--- src/rtl/decode_pkg.sv ---
// rtl/decode_pkg.sv - shared types and RV32I opcode constants for decode_stage
// Contents: instr_type_e class codes, opcode constants, decoded_t buffer entry.
// decoded_t operand/imm/pc fields are MAX_W wide; the top narrows them to XLEN/PC_W.
package decode_pkg;

  localparam int MAX_W = 64;

  typedef enum logic [2:0] {
    T_R       = 3'd0,
    T_I       = 3'd1,
    T_S       = 3'd2,
    T_B       = 3'd3,
    T_U       = 3'd4,
    T_J       = 3'd5,
    T_ILLEGAL = 3'd6
  } instr_type_e;

  localparam logic [6:0] OP_OP     = 7'b0110011;
  localparam logic [6:0] OP_IMM    = 7'b0010011;
  localparam logic [6:0] OP_LOAD   = 7'b0000011;
  localparam logic [6:0] OP_JALR   = 7'b1100111;
  localparam logic [6:0] OP_SYSTEM = 7'b1110011;
  localparam logic [6:0] OP_FENCE  = 7'b0001111;
  localparam logic [6:0] OP_STORE  = 7'b0100011;
  localparam logic [6:0] OP_BRANCH = 7'b1100011;
  localparam logic [6:0] OP_LUI    = 7'b0110111;
  localparam logic [6:0] OP_AUIPC  = 7'b0010111;
  localparam logic [6:0] OP_JAL    = 7'b1101111;

  typedef struct packed {
    instr_type_e      itype;
    logic [6:0]       opcode;
    logic [2:0]       funct3;
    logic [6:0]       funct7;
    logic [4:0]       rd;
    logic [MAX_W-1:0] rs1_data;
    logic [MAX_W-1:0] rs2_data;
    logic [MAX_W-1:0] imm;
    logic [MAX_W-1:0] pc;
    logic             illegal;
  } decoded_t;

endpackage

--- src/rtl/decode_buffer.sv ---
// rtl/decode_buffer.sv - DEPTH-entry FIFO of decoded_t entries with flush
// Ports: clk, rst (async, active-high), flush (sync, clears pointers/count),
//        push/push_data (write tail), pop (advance head), head (entry at read
//        pointer), count (occupancy). Caller never pushes when full or pops when empty.
module decode_buffer
  import decode_pkg::*;
#(
  parameter int DEPTH = 2
) (
  input  logic                       clk,
  input  logic                       rst,
  input  logic                       flush,
  input  logic                       push,
  input  decoded_t                   push_data,
  input  logic                       pop,
  output decoded_t                   head,
  output logic [$clog2(DEPTH+1)-1:0] count
);

  localparam int PTR_W = $clog2(DEPTH);
  localparam int CNT_W = $clog2(DEPTH+1);

  decoded_t         r_mem [DEPTH];
  logic [PTR_W-1:0] r_wr_ptr;
  logic [PTR_W-1:0] r_rd_ptr;
  logic [CNT_W-1:0] r_count;

  // DEPTH is a power of two, so pointer overflow is the modulo-DEPTH wrap.
  always_ff @(posedge clk or posedge rst) begin
    if (rst) begin
      r_wr_ptr <= '0;
      r_rd_ptr <= '0;
      r_count  <= '0;
      for (int k = 0; k < DEPTH; k++) begin
        r_mem[k] <= '0;
      end
    end else if (flush) begin
      r_wr_ptr <= '0;
      r_rd_ptr <= '0;
      r_count  <= '0;
    end else begin
      if (push) begin
        r_mem[r_wr_ptr] <= push_data;
        r_wr_ptr        <= r_wr_ptr + PTR_W'(1);
      end
      if (pop) begin
        r_rd_ptr <= r_rd_ptr + PTR_W'(1);
      end
      case ({push, pop})
        2'b10:   r_count <= r_count + CNT_W'(1);
        2'b01:   r_count <= r_count - CNT_W'(1);
        default: r_count <= r_count;
      endcase
    end
  end

  assign head  = r_mem[r_rd_ptr];
  assign count = r_count;

endmodule

--- src/rtl/decode_stage.sv ---
// rtl/decode_stage.sv - RV32I decode stage with buffered, flushable output
// Inputs : clk, rst (async active-high), flush, in_valid, in_instruction, in_pc,
//          rs1_read_data/rs2_read_data (same-cycle regfile data), out_ready.
// Outputs: in_ready, rs1_addr/rs2_addr, out_valid, out_type, out_opcode,
//          out_funct3, out_funct7, out_rd, out_rs1_data, out_rs2_data, out_imm,
//          out_pc, out_illegal, decoded_count (pops since reset).
module decode_stage
  import decode_pkg::*;
#(
  parameter int XLEN  = 32,
  parameter int DEPTH = 2,
  parameter int PC_W  = 32
) (
  input  logic            clk,
  input  logic            rst,
  input  logic            flush,
  input  logic            in_valid,
  output logic            in_ready,
  input  logic [31:0]     in_instruction,
  input  logic [PC_W-1:0] in_pc,
  output logic [4:0]      rs1_addr,
  output logic [4:0]      rs2_addr,
  input  logic [XLEN-1:0] rs1_read_data,
  input  logic [XLEN-1:0] rs2_read_data,
  output logic            out_valid,
  input  logic            out_ready,
  output logic [2:0]      out_type,
  output logic [6:0]      out_opcode,
  output logic [2:0]      out_funct3,
  output logic [6:0]      out_funct7,
  output logic [4:0]      out_rd,
  output logic [XLEN-1:0] out_rs1_data,
  output logic [XLEN-1:0] out_rs2_data,
  output logic [XLEN-1:0] out_imm,
  output logic [PC_W-1:0] out_pc,
  output logic            out_illegal,
  output logic [31:0]     decoded_count
);

  localparam int CNT_W = $clog2(DEPTH+1);

  logic [6:0]       w_opcode;
  logic             w_sign;
  instr_type_e      w_type;
  logic [MAX_W-1:0] w_imm;
  decoded_t         w_entry;
  decoded_t         w_head;
  logic [CNT_W-1:0] w_count;
  logic             w_push;
  logic             w_pop;
  logic [31:0]      r_decoded_count;

  assign w_opcode = in_instruction[6:0];
  assign w_sign   = in_instruction[31];
  assign rs1_addr = in_instruction[19:15];
  assign rs2_addr = in_instruction[24:20];

  always_comb begin
    w_type = T_ILLEGAL;
    if (in_instruction[1:0] == 2'b11) begin
      case (w_opcode)
        OP_OP:                                        w_type = T_R;
        OP_IMM, OP_LOAD, OP_JALR, OP_SYSTEM, OP_FENCE: w_type = T_I;
        OP_STORE:                                     w_type = T_S;
        OP_BRANCH:                                    w_type = T_B;
        OP_LUI, OP_AUIPC:                             w_type = T_U;
        OP_JAL:                                       w_type = T_J;
        default:                                      w_type = T_ILLEGAL;
      endcase
    end
  end

  // Immediates are built at full MAX_W sign extension; narrowing to XLEN later
  // keeps the correct sign extension for either datapath width.
  always_comb begin
    w_imm = '0;
    case (w_type)
      T_I: w_imm = {{(MAX_W-12){w_sign}}, in_instruction[31:20]};
      T_S: w_imm = {{(MAX_W-12){w_sign}}, in_instruction[31:25], in_instruction[11:7]};
      T_B: w_imm = {{(MAX_W-13){w_sign}}, in_instruction[31], in_instruction[7],
                    in_instruction[30:25], in_instruction[11:8], 1'b0};
      T_U: w_imm = {{(MAX_W-32){w_sign}}, in_instruction[31:12], 12'b0};
      T_J: w_imm = {{(MAX_W-21){w_sign}}, in_instruction[31], in_instruction[19:12],
                    in_instruction[20], in_instruction[30:21], 1'b0};
      default: w_imm = '0;
    endcase
  end

  // Operands are captured at accept; formats without a source register carry 0.
  always_comb begin
    w_entry          = '0;
    w_entry.itype    = w_type;
    w_entry.opcode   = w_opcode;
    w_entry.funct3   = in_instruction[14:12];
    w_entry.funct7   = in_instruction[31:25];
    w_entry.rd       = (w_type inside {T_S, T_B, T_ILLEGAL}) ? 5'd0 : in_instruction[11:7];
    w_entry.rs1_data = (w_type inside {T_U, T_J, T_ILLEGAL}) ? '0 : MAX_W'(rs1_read_data);
    w_entry.rs2_data = (w_type inside {T_R, T_S, T_B}) ? MAX_W'(rs2_read_data) : '0;
    w_entry.imm      = w_imm;
    w_entry.pc       = MAX_W'(in_pc);
    w_entry.illegal  = (w_type == T_ILLEGAL);
  end

  // Readiness depends only on occupancy, flush and reset, never on out_ready.
  assign in_ready  = ~rst & ~flush & (w_count < CNT_W'(DEPTH));
  assign out_valid = (w_count != '0);
  assign w_push    = in_valid & in_ready;
  assign w_pop     = out_valid & out_ready;

  decode_buffer #(
    .DEPTH(DEPTH)
  ) u_buffer (
    .clk       (clk),
    .rst       (rst),
    .flush     (flush),
    .push      (w_push),
    .push_data (w_entry),
    .pop       (w_pop),
    .head      (w_head),
    .count     (w_count)
  );

  // A pop in a flush cycle is discarded and therefore not counted.
  always_ff @(posedge clk or posedge rst) begin
    if (rst) begin
      r_decoded_count <= '0;
    end else if (w_pop && !flush) begin
      r_decoded_count <= r_decoded_count + 32'd1;
    end
  end

  assign decoded_count = r_decoded_count;
  assign out_type      = w_head.itype;
  assign out_opcode    = w_head.opcode;
  assign out_funct3    = w_head.funct3;
  assign out_funct7    = w_head.funct7;
  assign out_rd        = w_head.rd;
  assign out_rs1_data  = XLEN'(w_head.rs1_data);
  assign out_rs2_data  = XLEN'(w_head.rs2_data);
  assign out_imm       = XLEN'(w_head.imm);
  assign out_pc        = PC_W'(w_head.pc);
  assign out_illegal   = w_head.illegal;

endmodule

--- config.mk ---
export PLATFORM = ihp-sg13g2
export DESIGN_NAME = decode_stage
export DESIGN_NICKNAME = d
export VERILOG_FILES = /design/src/rtl/decode_pkg.sv /design/src/rtl/decode_buffer.sv /design/src/rtl/decode_stage.sv
export SDC_FILE = /design/constraint.sdc
export NUM_CORES = 1
export LEC_CHECK = 0
export ABC_CLOCK_PERIOD_IN_PS = 14900
export BUFFER_PORTS_ARGS = -buffer_cell sg13g2_buf_1
export CORE_MARGIN = 17
export CORE_UTILIZATION = 55
export DETAILED_ROUTE_END_ITERATION = 7
export PLACE_DENSITY = 0.86
export SLEW_MARGIN = 20
export SYNTH_ARGS = -nofsm -noshare
export SYNTH_HDL_FRONTEND = slang
export SYNTH_SLANG_ARGS = --single-unit
--- constraint.sdc ---
create_clock -name clk -period 14.9 [get_ports clk]
set_clock_uncertainty 0.2 [all_clocks]
set_input_delay 4.47 -clock clk [delete_from_list [all_inputs] [get_ports clk]]
set_output_delay 4.47 -clock clk [all_outputs]
set_load 0.03 [all_outputs]
==> results of run 1 <==
## placed cells by master (no fill, tap or decap)
cell type	synthesis	layout
sg13g2_nor3_1	5	5
sg13g2_xor2_1	8	8
sg13g2_and2_1	9	9
sg13g2_inv_1	49	49
sg13g2_or4_1	2	2
sg13g2_a21o_1	13	13
sg13g2_mux2_1	216	216
sg13g2_buf_1	90	514
sg13g2_nor2b_1	7	7
sg13g2_buf_8	2	9
sg13g2_nor2b_2	1	1
sg13g2_a22oi_1	32	32
sg13g2_nor4_1	1	1
sg13g2_and4_2	1	1
sg13g2_nor3_2	2	2
sg13g2_nand3b_1	3	3
sg13g2_or2_1	22	22
sg13g2_and3_1	1	1
sg13g2_nand2_1	323	323
sg13g2_a21oi_1	22	22
sg13g2_a221oi_1	1	1
sg13g2_nand3_1	10	10
sg13g2_xnor2_1	27	27
sg13g2_and4_1	3	3
sg13g2_nor4_2	4	4
sg13g2_nor2_1	27	27
sg13g2_o21ai_1	218	218
sg13g2_nand2b_1	6	6
sg13g2_buf_16	0	48
sg13g2_nand4_1	12	12
sg13g2_dfrbpq_1	344	344
## registers in the layout, summed over array words and instances, names as in the netlist
| register | flops |
|---|---|
| decoded_count | 32 |
| u_buffer.r_rd_ptr | 1 |
| u_buffer.r_mem | 308 |
| u_buffer.r_wr_ptr | 1 |
| u_buffer.count | 2 |
## kinds of logic (layout without fill, tap and decap cells)
group                  after synthesis  in the layout  share of synthesized area
buffers and inverters              164            620                     0.0423
flip-flops                         344            344                      0.587
multiplexers                       216            216                      0.137
AND/OR/NAND/NOR                    439            439                      0.122
XOR/XNOR                            35             35                     0.0177
AO/OA/AOI/OAI                      286            286                     0.0943
## routing by layer
layer / track usage / routed length, um / share of wire / up-vias
Metal1: - / - / - / 6202
Metal2: 0.292 / 33000 / 0.53 / 5984
Metal5: 0 / 0 / 0 / -
Metal4: 0.00219 / 1660 / 0.027 / 0
Metal3: 0.177 / 27200 / 0.44 / 290
## per-stage QoR
step                      utilization  setup slack, ps  instance area (um2)  instances
after floorplan                     -             4230                28700       1484
after global placement          0.619             5370                31500       1883
after detailed placement        0.619             5360                31500       1883
after CTS                       0.666             5360                33900       1940
after global routing            0.666             5320                33900       1940
final                           0.666             5360                33900       1940
## report_power, final
group / total [uW] / switching (uW) / internal, uW
registers: 1440 / 40.3 / 1400
clock network: 774 / 264 / 510
logic: 270 / 163 / 107
## final cells by class
class / instances / area [um2] / share of cell area
sequential: 344 / 16900 / 0.498
multi-input combinational: 976 / 10600 / 0.314
timing repair buffer: 514 / 3730 / 0.110
clock buffer: 57 / 2390 / 0.0706
inverter: 49 / 267 / 0.00788
## worst max path at each step
stage               startpoint                            to  slack (ps)  cells after the start
finish                   flush                      in_ready        5360                      3
global route             flush                      in_ready        5320                      3
CTS                      flush                      in_ready        5360                      3
detailed placement       flush                      in_ready        5360                      3
global placement         flush                      in_ready        5370                      3
floorplan                  rst  decoded_count[0]$_DFFE_PP0P_        4230                      1
==> impl_metrics.sql, run 1 <==
INSERT INTO impl_metrics (metric_group, metric, value, unit) VALUES
('routing', 'detail_route.drc_violations', '0', ''),
('global_route', 'grt_max_degree', '9', ''),
('clock_network', 'cts_post_setup_buffers_inserted', '0', ''),
('power', 'cellLeakagePower', '1.31', 'uW'),
('routing', 'vias_per_std_cell', '6.43', ''),
('place', 'routabilityCongestion', '0.577', ''),
('synth', 'ys_top_cells_by_area', 'sg13g2_dfrbpq_1 (59%), sg13g2_mux2_1 (14%), sg13g2_nand2_1 (8.2%), sg13g2_o21ai_1 (6.9%), sg13g2_buf_1 (2.3%)', ''),
('hold_path', 'hold_path_startpoint', 'decoded_count[31]$_DFFE_PP0P_', ''),
('clock_network', 'postCtsHoldBufs', '0', ''),
('clock_network', 'clock_tree.htree_level_count', '3', ''),
('cells_and_area', 'antenna-diode-count', '0', ''),
('hold_path', 'path_class_of_the_lowest_slack_min_delay_path', 'flip-flop to flip-flop', ''),
('floorplan', 'core_area', '0.0508', 'mm2'),
('critical_path', 'cp.buffers_inverters', '2', ''),
('synth', 'synth.most_common_cell', 'sg13g2_dfrbpq_1', ''),
('timing', 'finalHoldViolations', '0', ''),
('synth', 'synth-main-ff-cell', 'sg13g2_dfrbpq_1', ''),
('global_route', 'first_global_vias', '12869', ''),
('floorplan', 'dieArea', '0.0688', 'mm2'),
('hold_path', 'min_to', 'decoded_count[31]$_DFFE_PP0P_', ''),
('timing', 'timing.final.setup_violations', '0', ''),
('timing', 'worst-slew-pin-transition', '521', 'ps'),
('critical_path', 'regToRegEndpoint', 'u_buffer.r_mem[295]$_DFFE_PP0P_', ''),
('power', 'p_per_area', '73.3', 'mW/mm2'),
('floorplan', 'pin_count', '331', ''),
('timing', 'max_slew_margin', '0.792', ''),
('timing', 'setup_tns', '0', 'ps'),
('critical_path', 'top_cell_by_count_worst_path', 'sg13g2_buf_1', ''),
('floorplan', 'floorplan.initialDensity', '0.564', ''),
('global_route', 'antenna_found_initial', '0', ''),
('clock_network', 'clock_tree_from_tritoncts', 'done', ''),
('cells_and_area', 'finish.net_count', '2070', ''),
('critical_path', 'critical_path_arrival', '4870', 'ps'),
('critical_path', 'cpLargestDelayFamily', 'buffers and inverters', ''),
('outcome', 'run_status', 'completed', ''),
('power', 'report.power.total', '2480', 'uW'),
('clock_network', 'clk-insertion-delay-late', '320', 'ps'),
('synth', 'mappedNetlistArea', '0.0287', 'mm2'),
('cells_and_area', 'n_fill_cell', '2251', ''),
('synth', 'synth_cell_types', '32', ''),
('routing', 'drt-total-wl', '61900', 'um'),
('global_route', 'globalRoute.totalOverflow', '0', ''),
('critical_path', 'end_kind', 'output port', ''),
('floorplan', 'placement_rows', '59', ''),
('critical_path', 'path_max_fanout', '5', ''),
('synth', 'syn_inst', '1484', ''),
('synth', 'ys_top_cells_by_count', 'sg13g2_dfrbpq_1 (344), sg13g2_nand2_1 (323), sg13g2_o21ai_1 (218)', ''),
('timing', 'max_fanout_violation_count', '0', ''),
('clock_network', 'clock_sink_count', '344', ''),
('floorplan', 'die_h', '262', 'um'),
('job', 'cap_violations', '0', ''),
('clock_network', 'cts-root-buf', 'sg13g2_buf_8', ''),
('timing', 'post-route-period-util', '0.640', ''),
('synth', 'fraction_of_synthesized_cell_area_taken_by_the_top_area_cell_type', '0.587', ''),
('routing', 'drt_iter0_markers', '780', ''),
('synth', 'synth.largest_area_cell', 'sg13g2_dfrbpq_1', ''),
('routing', 'drt_first_pass_iters', '4', ''),
('critical_path', 'critPathRequiredTime', '10230', 'ps'),
('hold_path', 'min_delay_path_depth', '1', ''),
('cells_and_area', 'drive_gt1_frac', '0.0335', ''),
('global_route', 'global_route_usage_over_all_layers', '0.115', ''),
('global_route', 'grt_first_pass_wirelength', '94300', 'um'),
('critical_path', 'critical_path.max_stage_delay', '170', 'ps'),
('routing', 'antenna_left', '0', ''),
('synth', 'synthesis.yosys.warnings', '1', ''),
('timing', 'fin_hold_ws', '75.6', 'ps'),
('critical_path', 'timing.reg2reg.worst_path_depth', '7', ''),
('place', 'place.port_buffers', '330', ''),
('critical_path', 'reg2reg_from', 'u_buffer.count[1]$_DFFE_PP0P_', ''),
('clock_network', 'worst_setup_hold_path_clk_slew', '30', 'ps'),
('critical_path', 'critPathLaunchType', 'input port', '');
Power figures use the tool's default switching activity.
==> run 2: changes to the inputs <==
--- a/config.mk
+++ b/config.mk
@@ -5,7 +5,7 @@
 export SDC_FILE = /design/constraint.sdc
 export NUM_CORES = 1
 export LEC_CHECK = 0
-export ABC_CLOCK_PERIOD_IN_PS = 14900
+export ABC_CLOCK_PERIOD_IN_PS = 8800
 export BUFFER_PORTS_ARGS = -buffer_cell sg13g2_buf_1
 export CORE_MARGIN = 17
 export CORE_UTILIZATION = 55
==> constraint.sdc (replaced) <==
create_clock -name clk -period 8.8 [get_ports clk]
set_clock_uncertainty 0.2 [all_clocks]
set_input_delay 2.64 -clock clk [delete_from_list [all_inputs] [get_ports clk]]
set_output_delay 2.64 -clock clk [all_outputs]
set_load 0.03 [all_outputs]
==> run 2 against run 1 <==
  * Combinational power increased by 69%
  * Sequential cell count unchanged
  * Utilization about the same
  * Final cell count decreased by 0.15%
  * Clock power increased by 71%
  * Sequential share of layout area about the same
  * Critical path depth unchanged
  * Critical endpoint unchanged
  * Largest cell class unchanged
  * Highest routed layer unchanged
==> impl_metrics.sql, run 2 (synthesis gave the netlist of run 1 again) <==
INSERT INTO impl_metrics (metric_group, metric, value, unit) VALUES
('outcome', 'run_status', 'completed', ''),
('timing', 'timing.final.setup_violations', '0', ''),
('clock_network', 'post_cts_resize_count', '0', ''),
('routing', 'drt_first_pass_iters', '5', ''),
('global_route', 'globalRoute.totalOverflow', '0', ''),
('cells_and_area', 'antenna-diode-count', '0', ''),
('routing', 'vias_per_std_cell', '6.54', ''),
('floorplan', 'core_area', '0.0508', 'mm2'),
('critical_path', 'path_max_fanout', '6', ''),
('hold_path', 'path_class_of_the_lowest_slack_min_delay_path', 'flip-flop to flip-flop', ''),
('cells_and_area', 'largest_reg_flops', '308', ''),
('cells_and_area', 'layout_commonest_cell', 'sg13g2_buf_1', ''),
('clock_network', 'clock_sink_count', '344', ''),
('clock_network', 'worst_setup_hold_path_clk_slew', '20', 'ps'),
('routing', 'detail_route.drc_violations', '0', ''),
('timing', 'post-route-period-util', '0.667', ''),
('global_route', 'global_route_usage_over_all_layers', '0.114', ''),
('timing', 'finalWorstSetupSlack', '2930', 'ps'),
('place', 'place.port_buffers', '330', ''),
('timing', 'max_slew_margin', '0.749', ''),
('critical_path', 'critPathRequiredTime', '5960', 'ps'),
('global_route', 'antenna_found_initial', '0', ''),
('floorplan', 'number_of_well_tap_cells_placed', '0', ''),
('place', 'routabilityCongestion', '0.582', ''),
('critical_path', 'critical_path_arrival', '3030', 'ps'),
('routing', 'drt_iter0_markers', '905', ''),
('critical_path', 'critPathLaunchType', 'input port', ''),
('clock_network', 'clock_tree.htree_level_count', '3', ''),
('critical_path', 'regToRegEndpoint', 'u_buffer.r_mem[200]$_DFFE_PP0P_', ''),
('routing', 'drt-metal2-wl', '32300', 'um'),
('place', 'dp_hpwl', '47500', 'um'),
('global_route', 'grt_max_degree', '9', ''),
('critical_path', 'setup.worst_path.class', 'input port to output port', ''),
('critical_path', 'end_kind', 'output port', ''),
('floorplan', 'floorplan.initialDensity', '0.564', ''),
('routing', 'metal3WireLength', '27000', 'um'),
('clock_network', 'clock_tree_from_tritoncts', 'done', ''),
('clock_network', 'ctsLongestPathBuffers', '3', ''),
('timing', 'finalHoldViolations', '0', ''),
('routing', 'wl_per_cell', '31.8', 'um'),
('routing', 'metal4_length', '2240', 'um'),
('cells_and_area', 'syn2layout_area_growth', '18.0', '%'),
('critical_path', 'rrSetupSlack', '6130', 'ps'),
('power', 'cellLeakagePower', '1.32', 'uW'),
('cells_and_area', 'finish.net_count', '2067', ''),
('floorplan', 'die_h', '262', 'um'),
('timing', 'fin_hold_ws', '77.6', 'ps'),
('floorplan', 'dieArea', '0.0688', 'mm2'),
('clock_network', 'cts-root-buf', 'sg13g2_buf_8', ''),
('floorplan', 'pin_count', '331', ''),
('routing', 'topRoutingLayerUsed', 'Metal4', ''),
('timing', 'setup_tns', '0', 'ps'),
('timing', 'max_fanout_violation_count', '0', ''),
('timing', 'unrepaired_setup_endpoints_after_global_routing', 'no', ''),
('floorplan', 'placement_rows', '59', ''),
('floorplan', 'die_w', '262', 'um'),
('critical_path', 'setup.worst_path.start', 'flush', ''),
('routing', 'routed-via-count', '12661', ''),
('cells_and_area', 'registers.top_by_ff_count', 'u_buffer.r_mem', ''),
('timing', 'worst-slew-pin-transition', '630', 'ps'),
('cells_and_area', 'drive_gt1_frac', '0.0341', ''),
('routing', 'antenna_left', '0', ''),
('job', 'cap_violations', '0', ''),
('clock_network', 'cts-buffers-inserted', '52', ''),
('timing', 'fin_crit', '5870', 'ps'),
('clock_network', 'postCtsHoldBufs', '0', ''),
('power', 'p_per_area', '124', 'mW/mm2'),
('power', 'irDropWorstVdd', '2.10', 'mV'),
('timing', 'clock.fmax', '170', 'MHz'),
('critical_path', 'crit_path_end', 'in_ready', ''),
('clock_network', 'clk-insertion-delay-late', '320', 'ps'),
('critical_path', 'timing.reg2reg.worst_path_depth', '9', ''),
('cells_and_area', 'mostFrequentLayoutCells', 'sg13g2_buf_1 (511), sg13g2_dfrbpq_1 (344), sg13g2_nand2_1 (323)', ''),
('global_route', 'first_global_vias', '13109', ''),
('place', 'post-place-ws', '2930', 'ps'),
('routing', 'drt-total-wl', '61500', 'um'),
('clock_network', 'cts_post_setup_buffers_inserted', '0', ''),
('critical_path', 'reg2reg_from', 'u_buffer.count[1]$_DFFE_PP0P_', ''),
('timing', 'report.final.slew_viol_count', '0', ''),
('global_route', 'grt_first_pass_wirelength', '94400', 'um');
-- run 2: final cells by class --
cell class	instances	area [um2]
flip-flops and latches	344	16900
fillers	2253	17000
inverters	49	269
repair buffers	511	3710
multi-input cells	976	10600
clock buffers	57	2390
-- run 2: how the worst min path moves through the flow --
stage                                     from                         endpoint  slack [ps]  cells past startpoint
2_1_floorplan  u_buffer.r_mem[411]$_DFFE_PP0P_  u_buffer.r_mem[411]$_DFFE_PP0P_          60                      2
3_3_place_gp     decoded_count[31]$_DFFE_PP0P_    decoded_count[31]$_DFFE_PP0P_          70                      1
3_5_place_dp   u_buffer.r_mem[415]$_DFFE_PP0P_  u_buffer.r_mem[415]$_DFFE_PP0P_          80                      2
4_1_cts        u_buffer.r_mem[411]$_DFFE_PP0P_  u_buffer.r_mem[411]$_DFFE_PP0P_          80                      2
5_1_grt        u_buffer.r_mem[442]$_DFFE_PP0P_  u_buffer.r_mem[442]$_DFFE_PP0P_          90                      2
6_report       u_buffer.r_mem[159]$_DFFE_PP0P_  u_buffer.r_mem[159]$_DFFE_PP0P_          80                      2
-- run 2: stage by stage --
| step | std cells | util | cell area [um2] | power, uW |
|---|---|---|---|---|
| 2_1_floorplan | 1484 | - | 28700 | 2760 |
| 3_3_place_gp | 1880 | 0.619 | 31500 | 2880 |
| 3_5_place_dp | 1880 | 0.619 | 31500 | 2900 |
| 4_1_cts | 1937 | 0.666 | 33800 | 4210 |
| 5_1_grt | 1937 | 0.666 | 33800 | 4310 |
| 6_report | 1937 | 0.666 | 33800 | 4210 |
-- run 2: metal layers --
metal,global-route usage,vias to the layer above
Metal2,0.292,6129
Metal3,0.176,340
Metal4,0.00187,0
Metal1,-,6192
Metal5,0,-
-- run 2: report_power, final --
| part | total, uW | switching [uW] | internal (uW) |
|---|---|---|---|
| sequential | 2440 | 69.2 | 2370 |
| combinational | 455 | 273 | 181 |
| clock | 1320 | 452 | 863 |
| total | 4210 | 794 | 3410 |
-- run 2: worst max-delay path, cell delays in order --
cell           delay (ps)
sg13g2_buf_1          100
sg13g2_nor3_1         110
sg13g2_buf_1          180
==> run 3: changes to the inputs <==
--- a/config.mk
+++ b/config.mk
@@ -5,7 +5,7 @@
 export SDC_FILE = /design/constraint.sdc
 export NUM_CORES = 1
 export LEC_CHECK = 0
-export ABC_CLOCK_PERIOD_IN_PS = 8800
+export ABC_CLOCK_PERIOD_IN_PS = 6020
 export BUFFER_PORTS_ARGS = -buffer_cell sg13g2_buf_1
 export CORE_MARGIN = 17
 export CORE_UTILIZATION = 55
==> constraint.sdc (replaced) <==
create_clock -name clk -period 6.02 [get_ports clk]
set_clock_uncertainty 0.2 [all_clocks]
set_input_delay 1.806 -clock clk [delete_from_list [all_inputs] [get_ports clk]]
set_output_delay 1.806 -clock clk [all_outputs]
set_load 0.03 [all_outputs]
==> run 3 against run 2 <==
  * Total power up 46%
  * Final cell count increased by 0.36%
  * Final area rose by 0.16%
  * Non-clock buffer count increased by 7
  * Critical path type unchanged
==> impl_metrics.sql, run 3 (synthesis gave the netlist of run 1 again) <==
INSERT INTO impl_metrics (metric_group, metric, value, unit) VALUES
('timing', 'finalHoldViolations', '0', ''),
('timing', 'setup_tns', '0', 'ps'),
('floorplan', 'core_area', '0.0508', 'mm2'),
('timing', 'max_slew_margin', '0.747', ''),
('routing', 'antenna_left', '0', ''),
('floorplan', 'pin_count', '331', ''),
('hold_path', 'path_class_of_the_lowest_slack_min_delay_path', 'flip-flop to flip-flop', ''),
('timing', 'post-route-period-util', '0.701', ''),
('timing', 'finalWorstSetupSlack', '1800', 'ps'),
('timing', 'unrepaired_setup_endpoints_after_global_routing', 'no', ''),
('clock_network', 'post_cts_resize_count', '0', ''),
('clock_network', 'worst_setup_hold_path_clk_slew', '20', 'ps'),
('routing', 'detail_route.drc_violations', '0', ''),
('clock_network', 'cts_post_setup_buffers_inserted', '0', ''),
('floorplan', 'die_w', '262', 'um'),
('cells_and_area', 'mostFrequentLayoutCells', 'sg13g2_buf_1 (517), sg13g2_dfrbpq_1 (344), sg13g2_nand2_1 (323)', ''),
('timing', 'fin_crit', '4220', 'ps'),
('clock_network', 'clk-insertion-delay-late', '310', 'ps'),
('timing', 'fin_hold_ws', '79.2', 'ps'),
('floorplan', 'number_of_well_tap_cells_placed', '0', ''),
('power', 'irDropWorstVdd', '2.99', 'mV'),
('critical_path', 'critical_path_arrival', '2210', 'ps'),
('routing', 'drt_first_pass_iters', '4', ''),
('cells_and_area', 'n_fill_cell', '2291', ''),
('critical_path', 'critPathLaunchType', 'input port', ''),
('clock_network', 'clock_tree_from_tritoncts', 'done', ''),
('cells_and_area', 'registers.top_by_ff_count', 'u_buffer.r_mem', ''),
('timing', 'clock.fmax', '237', 'MHz'),
('clock_network', 'clock_tree.htree_level_count', '3', ''),
('global_route', 'grt_max_degree', '9', ''),
('outcome', 'run_status', 'completed', ''),
('timing', 'worst-slew-pin-transition', '633', 'ps'),
('critical_path', 'top_cell_by_count_worst_path', 'sg13g2_buf_1', ''),
('timing', 'max_fanout_violation_count', '0', ''),
('routing', 'wl_per_cell', '31.3', 'um'),
('global_route', 'global_route_usage_over_all_layers', '0.113', ''),
('place', 'dp_hpwl', '47600', 'um'),
('floorplan', 'placement_rows', '59', ''),
('global_route', 'grt_first_pass_wirelength', '93500', 'um'),
('timing', 'timing.final.setup_violations', '0', ''),
('timing', 'report.final.slew_viol_count', '0', ''),
('power', 'cellLeakagePower', '1.30', 'uW'),
('place', 'routabilityCongestion', '0.588', ''),
('critical_path', 'cp.buffers_inverters', '2', ''),
('critical_path', 'cpLargestDelayFamily', 'buffers and inverters', ''),
('cells_and_area', 'largest_reg_flops', '308', ''),
('clock_network', 'postCtsHoldBufs', '0', ''),
('cells_and_area', 'drive_gt1_frac', '0.0345', ''),
('cells_and_area', 'layout_commonest_cell', 'sg13g2_buf_1', ''),
('routing', 'vias_per_std_cell', '6.49', ''),
('critical_path', 'path_max_fanout', '5', ''),
('global_route', 'antenna_found_initial', '0', ''),
('cells_and_area', 'syn2layout_area_growth', '18.1', '%'),
('place', 'place.port_buffers', '330', ''),
('clock_network', 'clock_sink_count', '344', ''),
('clock_network', 'cts-buffers-inserted', '52', ''),
('power', 'p_per_area', '181', 'mW/mm2'),
('floorplan', 'die_h', '262', 'um'),
('place', 'post-place-ws', '1800', 'ps'),
('cells_and_area', 'antenna-diode-count', '0', ''),
('floorplan', 'floorplan.initialDensity', '0.564', ''),
('cells_and_area', 'finish.net_count', '2074', ''),
('job', 'cap_violations', '0', ''),
('routing', 'routed-via-count', '12626', ''),
('critical_path', 'critPathSlowestCell', 'sg13g2_buf_1', ''),
('global_route', 'first_global_vias', '13010', ''),
('critical_path', 'setup.worst_path.class', 'input port to output port', ''),
('clock_network', 'ctsLongestPathBuffers', '3', ''),
('floorplan', 'dieArea', '0.0688', 'mm2'),
('critical_path', 'critical_path.max_stage_delay', '180', 'ps'),
('routing', 'drt_iter0_markers', '706', ''),
('critical_path', 'critPathRequiredTime', '4010', 'ps'),
('global_route', 'globalRoute.totalOverflow', '0', ''),
('critical_path', 'end_kind', 'output port', ''),
('clock_network', 'cts-root-buf', 'sg13g2_buf_8', ''),
('critical_path', 'timing.critical_path.cells', 'buf_1, nor3_1, buf_1', ''),
('routing', 'drt-total-wl', '60900', 'um');
-- run 3: changes by cell type in the layout (fill, tap and decap cells not counted) --
cell | previous run | this run
sg13g2_buf_2 | 0 | 1
sg13g2_buf_1 | 511 | 517
-- run 3: power by group --
part	internal, uW	switching (uW)
Sequential	3460	98.6
Combinational	265	396
Clock	1260	656
-- run 3: final cells by class --
cell class	count	area, um2	area share
Clock buffer	57	2390	0.0705
Timing Repair Buffer	518	3760	0.111
Inverter	49	269	0.00792
Multi-Input combinational cell	976	10600	0.313
Sequential cell	344	16900	0.497
-- run 3: worst min-delay path, stage by stage (launching register included) --
cell	delay, ps
sg13g2_dfrbpq_1	170
sg13g2_nand2_1	30
sg13g2_o21ai_1	40
-- run 3: worst paths after layout --
path | from | end | slack [ps] | depth (start not counted)
setup reg to reg | u_buffer.count[1]$_DFFE_PP0P_ | u_buffer.r_mem[5]$_DFFE_PP0P_ | 3550 | 8
min in group asynchronous | rst | u_buffer.r_mem[414]$_DFFE_PP0P_ | 1740 | 3
hold reg to reg | u_buffer.r_mem[159]$_DFFE_PP0P_ | u_buffer.r_mem[159]$_DFFE_PP0P_ | 80 | 2
hold / removal | u_buffer.r_mem[159]$_DFFE_PP0P_ | u_buffer.r_mem[159]$_DFFE_PP0P_ | 80 | 2
max in group asynchronous | rst | u_buffer.r_mem[8]$_DFFE_PP0P_ | 2760 | 7
setup / recovery | flush | in_ready | 1800 | 3
-- run 3: per-layer routing --
layer | up-vias | part of all wire | wire length (um) | GRT usage
Metal1 | 6208 | - | - | -
Metal2 | 6071 | 0.52 | 31500 | 0.283
Metal3 | 341 | 0.45 | 27200 | 0.178
Metal4 | 6 | 0.034 | 2080 | 0.00275
Metal5 | - | 0.0011 | 66 | 0
-- run 3: per-stage QoR --
| step | instances | cell area (um2) | utilization | power (uW) |
|---|---|---|---|---|
| 3_3_place_gp | 1887 | 31500 | 0.620 | 4210 |
| 3_5_place_dp | 1887 | 31500 | 0.620 | 4240 |
| 6_report | 1944 | 33900 | 0.667 | 6140 |
| 2_1_floorplan | 1484 | 28700 | - | 4040 |
| 4_1_cts | 1944 | 33900 | 0.667 | 6150 |
| 5_1_grt | 1944 | 33900 | 0.667 | 6290 |
